`config.mk`:
```
export PLATFORM = asap7
export DESIGN_NAME = elastic_reg
export DESIGN_NICKNAME = d
export VERILOG_FILES = /design/src/rtl/riscv_pkg.sv /design/src/rtl/elastic_stage.sv /design/src/rtl/elastic_reg.sv
export SDC_FILE = /design/constraint.sdc
export NUM_CORES = 1
export LEC_CHECK = 0
export BUFFER_PORTS_ARGS = -buffer_cell BUFx2_ASAP7_75t_R
export CAP_MARGIN = 20
export CORE_MARGIN = 2
export CORE_UTILIZATION = 54
export CORNER = TC
export DETAILED_ROUTE_END_ITERATION = 16
export PLACE_DENSITY_LB_ADDON = 0.08
export SLEW_MARGIN = 15
export SYNTH_ARGS = -nofsm -noshare
export SYNTH_HDL_FRONTEND = slang
export SYNTH_SLANG_ARGS = --single-unit
export TNS_END_PERCENT = 30
```
`constraint.sdc`:
```
# times in ps, capacitances in fF
create_clock -name clk_i -period 270 [get_ports clk_i]
set_input_delay 27 -clock clk_i [delete_from_list [all_inputs] [get_ports clk_i]]
set_output_delay 27 -clock clk_i [all_outputs]
set_load 10 [all_outputs]
```
`src/rtl/riscv_pkg.sv`:
```
// Shared core-wide constants used by datapath blocks.
package riscv_pkg;
   localparam int unsigned XLEN = 32;
endpackage

```
`src/rtl/elastic_stage.sv`:
```
// One elastic slot: a main register backed by a skid register so that the
// upstream ready is a registered flag with no path from the downstream ready.
module elastic_stage #(
   parameter int unsigned      WIDTH     = 32,
   parameter logic [WIDTH-1:0] RESET_VAL = '0
) (
   input  logic             clk_i,
   input  logic             rst_i,
   input  logic             flush_i,
   input  logic             in_valid_i,
   input  logic [WIDTH-1:0] in_data_i,
   output logic             in_ready_o,
   output logic             out_valid_o,
   output logic [WIDTH-1:0] out_data_o,
   input  logic             out_ready_i,
   output logic             busy_o
);

   logic             main_v, skid_v, main_v_n, skid_v_n;
   logic [WIDTH-1:0] main_d, skid_d, main_d_n, skid_d_n;
   logic             in_fire, out_fire;

   // Reset masks both handshakes so nothing transfers while rst_i is high.
   assign in_ready_o  = ~skid_v & ~rst_i;
   assign out_valid_o = main_v & ~rst_i;
   assign out_data_o  = main_d;
   assign busy_o      = main_v | skid_v;

   assign in_fire  = in_valid_i & in_ready_o;
   assign out_fire = out_valid_o & out_ready_i;

   // Next-state: skid refills main on consume; flush drops words but keeps data.
   always_comb begin
      main_v_n = main_v;
      skid_v_n = skid_v;
      main_d_n = main_d;
      skid_d_n = skid_d;
      if (flush_i) begin
         main_v_n = 1'b0;
         skid_v_n = 1'b0;
      end else if (out_fire) begin
         if (skid_v) begin
            main_d_n = skid_d;
            skid_v_n = 1'b0;
         end else if (in_fire) begin
            main_d_n = in_data_i;
         end else begin
            main_v_n = 1'b0;
         end
      end else if (in_fire) begin
         if (!main_v) begin
            main_v_n = 1'b1;
            main_d_n = in_data_i;
         end else begin
            skid_v_n = 1'b1;
            skid_d_n = in_data_i;
         end
      end
   end

   always_ff @(posedge clk_i) begin
      if (rst_i) begin
         main_v <= 1'b0;
         skid_v <= 1'b0;
         main_d <= RESET_VAL;
         skid_d <= RESET_VAL;
      end else begin
         main_v <= main_v_n;
         skid_v <= skid_v_n;
         main_d <= main_d_n;
         skid_d <= skid_d_n;
      end
   end

endmodule

```
`src/rtl/elastic_reg.sv`:
```
// Flow-controlled pipeline register: STAGES cascaded elastic slots, strict
// FIFO order, 2*STAGES words of capacity, flush and synchronous reset.
module elastic_reg
   import riscv_pkg::*;
#(
   parameter int unsigned      WIDTH     = XLEN,
   parameter int unsigned      STAGES    = 1,
   parameter logic [WIDTH-1:0] RESET_VAL = '0
) (
   input  logic             clk_i,
   input  logic             rst_i,
   input  logic             flush_i,
   input  logic             in_valid_i,
   input  logic [WIDTH-1:0] in_data_i,
   output logic             in_ready_o,
   output logic             out_valid_o,
   output logic [WIDTH-1:0] out_data_o,
   input  logic             out_ready_i,
   output logic             busy_o
);

   if (STAGES < 1 || STAGES > 8) begin : g_bad_stages
      $error("elastic_reg: STAGES must be in 1..8");
   end

   logic [STAGES:0]   link_valid;
   logic [STAGES:0]   link_ready;
   logic [WIDTH-1:0]  link_data [STAGES+1];
   logic [STAGES-1:0] stage_busy;

   assign link_valid[0]      = in_valid_i;
   assign link_data[0]       = in_data_i;
   assign in_ready_o         = link_ready[0];
   assign out_valid_o        = link_valid[STAGES];
   assign out_data_o         = link_data[STAGES];
   assign link_ready[STAGES] = out_ready_i;

   // Stage k output feeds stage k+1 input.
   for (genvar k = 0; k < int'(STAGES); k++) begin : g_stage
      elastic_stage #(
         .WIDTH     (WIDTH),
         .RESET_VAL (RESET_VAL)
      ) u_stage (
         .clk_i       (clk_i),
         .rst_i       (rst_i),
         .flush_i     (flush_i),
         .in_valid_i  (link_valid[k]),
         .in_data_i   (link_data[k]),
         .in_ready_o  (link_ready[k]),
         .out_valid_o (link_valid[k+1]),
         .out_data_o  (link_data[k+1]),
         .out_ready_i (link_ready[k+1]),
         .busy_o      (stage_busy[k])
      );
   end

   assign busy_o = |stage_busy;

endmodule

```
# Word level (Yosys, flattened, before mapping)
# Cells that the tools add are included.
# Widths: inputs -> output; s select.
# totals
reg_bits	66
input_bits	37
output_inout_bits	35
word_cells	33
# classes
n_eq_ne	3
n_mux	9
bitwise	9
n_reduce_logical	8
# op_table
operator	count
$mux 32	5
$reduce_and 4->1	2
$ne 2x2->1 const B	3
$and 1x1->1	4
$mux 1	4
$not 1->1	4
$reduce_bool 2->1	2
$reduce_and 3->1	1
$reduce_or 3->1	1
$reduce_and 2->1	1
$reduce_or 2->1	1
$or 1x1->1	1

# Logic depth before layout (Yosys ltp)
# depth
depth_word	6
ltp_mapped	7
mapped_depth_nobuf	4

# Worst setup path before layout
# Ideal clock, no wire load.
# synth_timing
path_kind	flip-flop to flip-flop
startpoint	reg g_stage[0].u_stage.skid_v
endpoint	reg g_stage[0].u_stage.main_d[4]
setup_ps	20.6
arrival_ps	247.4
required_time_ps	249.4
path_slack_ps	2.0
stages_incl_launch_ff	7
path_buffers	2
period_less_slack_ps	268.0
path_cell_list	DFFHQNx1 -> BUFx6f -> NAND2x1 -> OA21x2 -> OA21x2 -> BUFx2 -> AO32x2
# synth_between
elab_chain_cells	5
word_cells_on_any_way	8
classes_between	mux (2); bitwise (3); reduce/logical (3)
# synth_lines
element	line_no	rtl
start: declaration	elastic_stage.sv:19	logic main_v, skid_v, main_v_n, skid_v_n;
start signal: assignment	elastic_stage.sv:69	skid_v <= skid_v_n;
$not 1->1	elastic_stage.sv:24	assign in_ready_o = ~skid_v & ~rst_i;
$and 1x1->1	elastic_stage.sv:24	
$and 1x1->1	elastic_stage.sv:29	assign in_fire = in_valid_i & in_ready_o;
$reduce_bool 2->1 (no line)	n/a	
$reduce_and 4->1 (no line)	n/a	
end signal: assignment	elastic_stage.sv:70	main_d <= main_d_n;
end: declaration	elastic_stage.sv:20	logic [WIDTH-1:0] main_d, skid_d, main_d_n, skid_d_n;
# Several ways; a longest one is shown, not always the timed one.
# A chain may end at the register's enable or synchronous reset.

# Final worst setup path
# layout_timing
startpoint	reg g_stage[0].u_stage.skid_v
endpoint	reg g_stage[0].u_stage.skid_d[11]
# layout_between
elab_chain_cells	4
# layout_lines
element	line_no	rtl
$not 1->1	elastic_stage.sv:24	
$and 1x1->1	elastic_stage.sv:24	
$and 1x1->1	elastic_stage.sv:29	
$reduce_and 4->1 (no line)	n/a	
end signal: assignment	elastic_stage.sv:71	skid_d <= skid_d_n;
end: declaration	elastic_stage.sv:20	
# No other way between the ends.

==> out/results.tsv <==
metric	value	unit
die_h	12.8	µm
dieWidth	12.8	µm
final_nets	444	
max_slew_margin	0.763	
grt_pass1_wl	1.31	mm
cts_buffer_depth	2	
power	0.577	mW
synth_area	41.5	µm²
comb_power_share	0.162	
arrival	305	ps
hold_start	out_ready_i	
tns	0	ps
sw_frac_of_total	0.282	
final_antenna_net_count	0	
clk_pin_slew	33	ps
grt_setup_unrepaired	no	
io_buffers	71	
cts_resized	0	
power.leakage	47.5	nW
wl_per_cell	1.72	µm
finalCritPeriodShare	0.952	
cts_setup_buffers	0	
overflow	0	
synth-seq-cells	66	
r2r_cells	5	
rows	31	
rr_startpoint	g_stage[0].u_stage.skid_v	
power_frac_seq	0.525	
multi_input_area	17.6	µm²
final_core_util	0.697	
cts_sinks	66	
hold_end	g_stage[0].u_stage.skid_v	
drcViolationCount	0	
grt_pass1_vias	2796	
htreeDepth	3	
powerDensity	11400	nW/µm²
ff_latch_area	19.2	µm²
skew	5.62	ps
clk-insertion-delay-late	62	ps
hold-path-cell-count	3	
drive_above_1_share	0.498	
cts_tree	done	
synth.net_count	340	
p_switching	0.163	mW
ys_seq_area_frac	0.463	
syn_to_final_growth	22.1	%
setup_violations	0	
syn_area_per_cell	0.137	µm²
startpoint_type	flop	
antennaDiodeCount	0	
report.final.slew_viol_count	0	
fin_area	50.7	µm²
pwr-share-clk	0.313	
finalCriticalPeriod	257	ps
drv_cap	0	
io-pin-count	72	
holdBufCountCts	36	
wl	814	µm
grt_use_total	0.0605	
coreArea	72.8	µm²
regToRegSetupSlack	13	ps
worstHoldPathType	in -> reg	
fill_cells	428	
worst_pin_slew	76.0	ps
placed_cell_area	46.6	µm²
synth_cells	303	
drt_first_pass_iters	2	
cts_buffers	9	
power.internal	0.414	mW
worstPathRequired	318	ps
synthArstFlopShare	0	
hpwl	569	µm
initialDrtViolationCount	148	
synth.distinct_cells	23	
vias_per_cell	6.30	
peakVddDrop	3.04	mV
end_kind	flop	
status	completed	
ys_warn_count	1	
synthFlopType	DFFHQNx1	
vias	2984	
cts-root-buf	BUFx2	
finalWeightedCongestion	0.543	
start_util	0.571	
grt_max_degree	45	
worstSetupPathType	reg -> reg	
die_area	163	µm²
fmax	3890	MHz
cp_max_fo	44	
final-hold-violation-count	0	
r2r-end	g_stage[0].u_stage.skid_d[11]	
metrics by stage:
step | hold WS [ps] | setup WS [ps] | std cells
after global placement | 47.4 | 24.7 | 422
after global routing | 2.61 | 7.94 | 474
final | 8.91 | 12.8 | 474
after floorplan | 22.7 | 1.99 | 303
after CTS | 6.21 | 17.0 | 474
after detailed placement | 46.2 | 22.0 | 422
metal layers:
layer	wire, µm	track usage	up-vias	share of wire
M1	-	-	1233	-
M3	367	0.114	169	0.45
M5	50	0.0280	0	0.061
M7	0	0	-	0
M4	81	0.0273	52	0.10
M2	314	0.128	1530	0.39
M6	0	0	0	0
sequential cells by signal, summed over array words and instances (netlist names):
register                    count
g_stage.u_stage.out_data_o     32
g_stage.u_stage.skid_d         32
g_stage.u_stage.main_v          1
g_stage.u_stage.skid_v          1
cell type report:
class                   instances  share of cell area
inverters                      36              0.0311
repair buffers                118               0.177
well taps                      62              0.0357
clock buffers                  13              0.0239
clock inverters                 3             0.00489
multi-input cells             176               0.348
flip-flops and latches         66               0.380
cells in the mapped netlist, drive strengths merged, types with 2 or more instances:
master	n	area, µm²
NAND2	66	5.83
OA21	2	0.204
OAI21	2	0.233
AO32	32	3.75
NOR2	3	0.321
OA211	33	3.85
INV	36	1.57
OR2	32	2.80
DFFHQN	66	19.2
BUF	25	3.08
AO21	2	0.175
layout by cell type, fill, tap and decap left out, types with 2 or more instances in the layout:
cell type,synthesis,routed
INVx1,36,36
BUFx6f,7,4
OA21x2,2,2
AO32x1,31,31
OA211x2,33,33
DFFHQNx1,66,66
BUFx2,9,118
AO21x1,2,2
INVx3,0,2
OAI21x1,2,2
BUFx3,3,7
NAND2x1,65,65
BUFx10,0,2
OR2x2,32,32
NOR2x1,2,2
critical path, stage by stage, from the launching register on:
cell      delay (ps)
DFFHQNx1          75
NAND2x2           14
OR5x1             54
BUFx6f            39
NAND2x1           21
OA211x2           28
worst max-delay path by stage:
stage / from / to / slack, ps / cells past startpoint
after CTS: g_stage[0].u_stage.skid_v / in_ready_o / 17 / 3
after global routing: g_stage[0].u_stage.skid_v / in_ready_o / 8 / 3
after detailed placement: g_stage[0].u_stage.main_v / g_stage[0].u_stage.out_data_o[13] / 22 / 5
final: g_stage[0].u_stage.skid_v / g_stage[0].u_stage.skid_d[11] / 13 / 5
after global placement: g_stage[0].u_stage.main_v / g_stage[0].u_stage.out_data_o[13] / 25 / 5
after floorplan: g_stage[0].u_stage.skid_v / g_stage[0].u_stage.out_data_o[4] / 2 / 6
power by group through the flow:
stage / clock [mW] / combinational (mW) / sequential [mW]
4_1_cts: 0.183 / 0.0941 / 0.303
5_1_grt: 0.192 / 0.0972 / 0.303
6_report: 0.181 / 0.0933 / 0.303
3_5_place_dp: 0 / 0.0852 / 0.316
3_3_place_gp: 0 / 0.0847 / 0.316
2_1_floorplan: 0 / 0.0616 / 0.315
cells by family after synthesis:
| logic type | count (synthesis) | share of synthesized area |
|---|---|---|
| AO/OA/AOI/OAI | 72 | 0.202 |
| AND/OR/NAND/NOR | 104 | 0.223 |
| flip-flops | 66 | 0.463 |
| buffers and inverters | 61 | 0.112 |
Power figures use the tool's default switching activity.
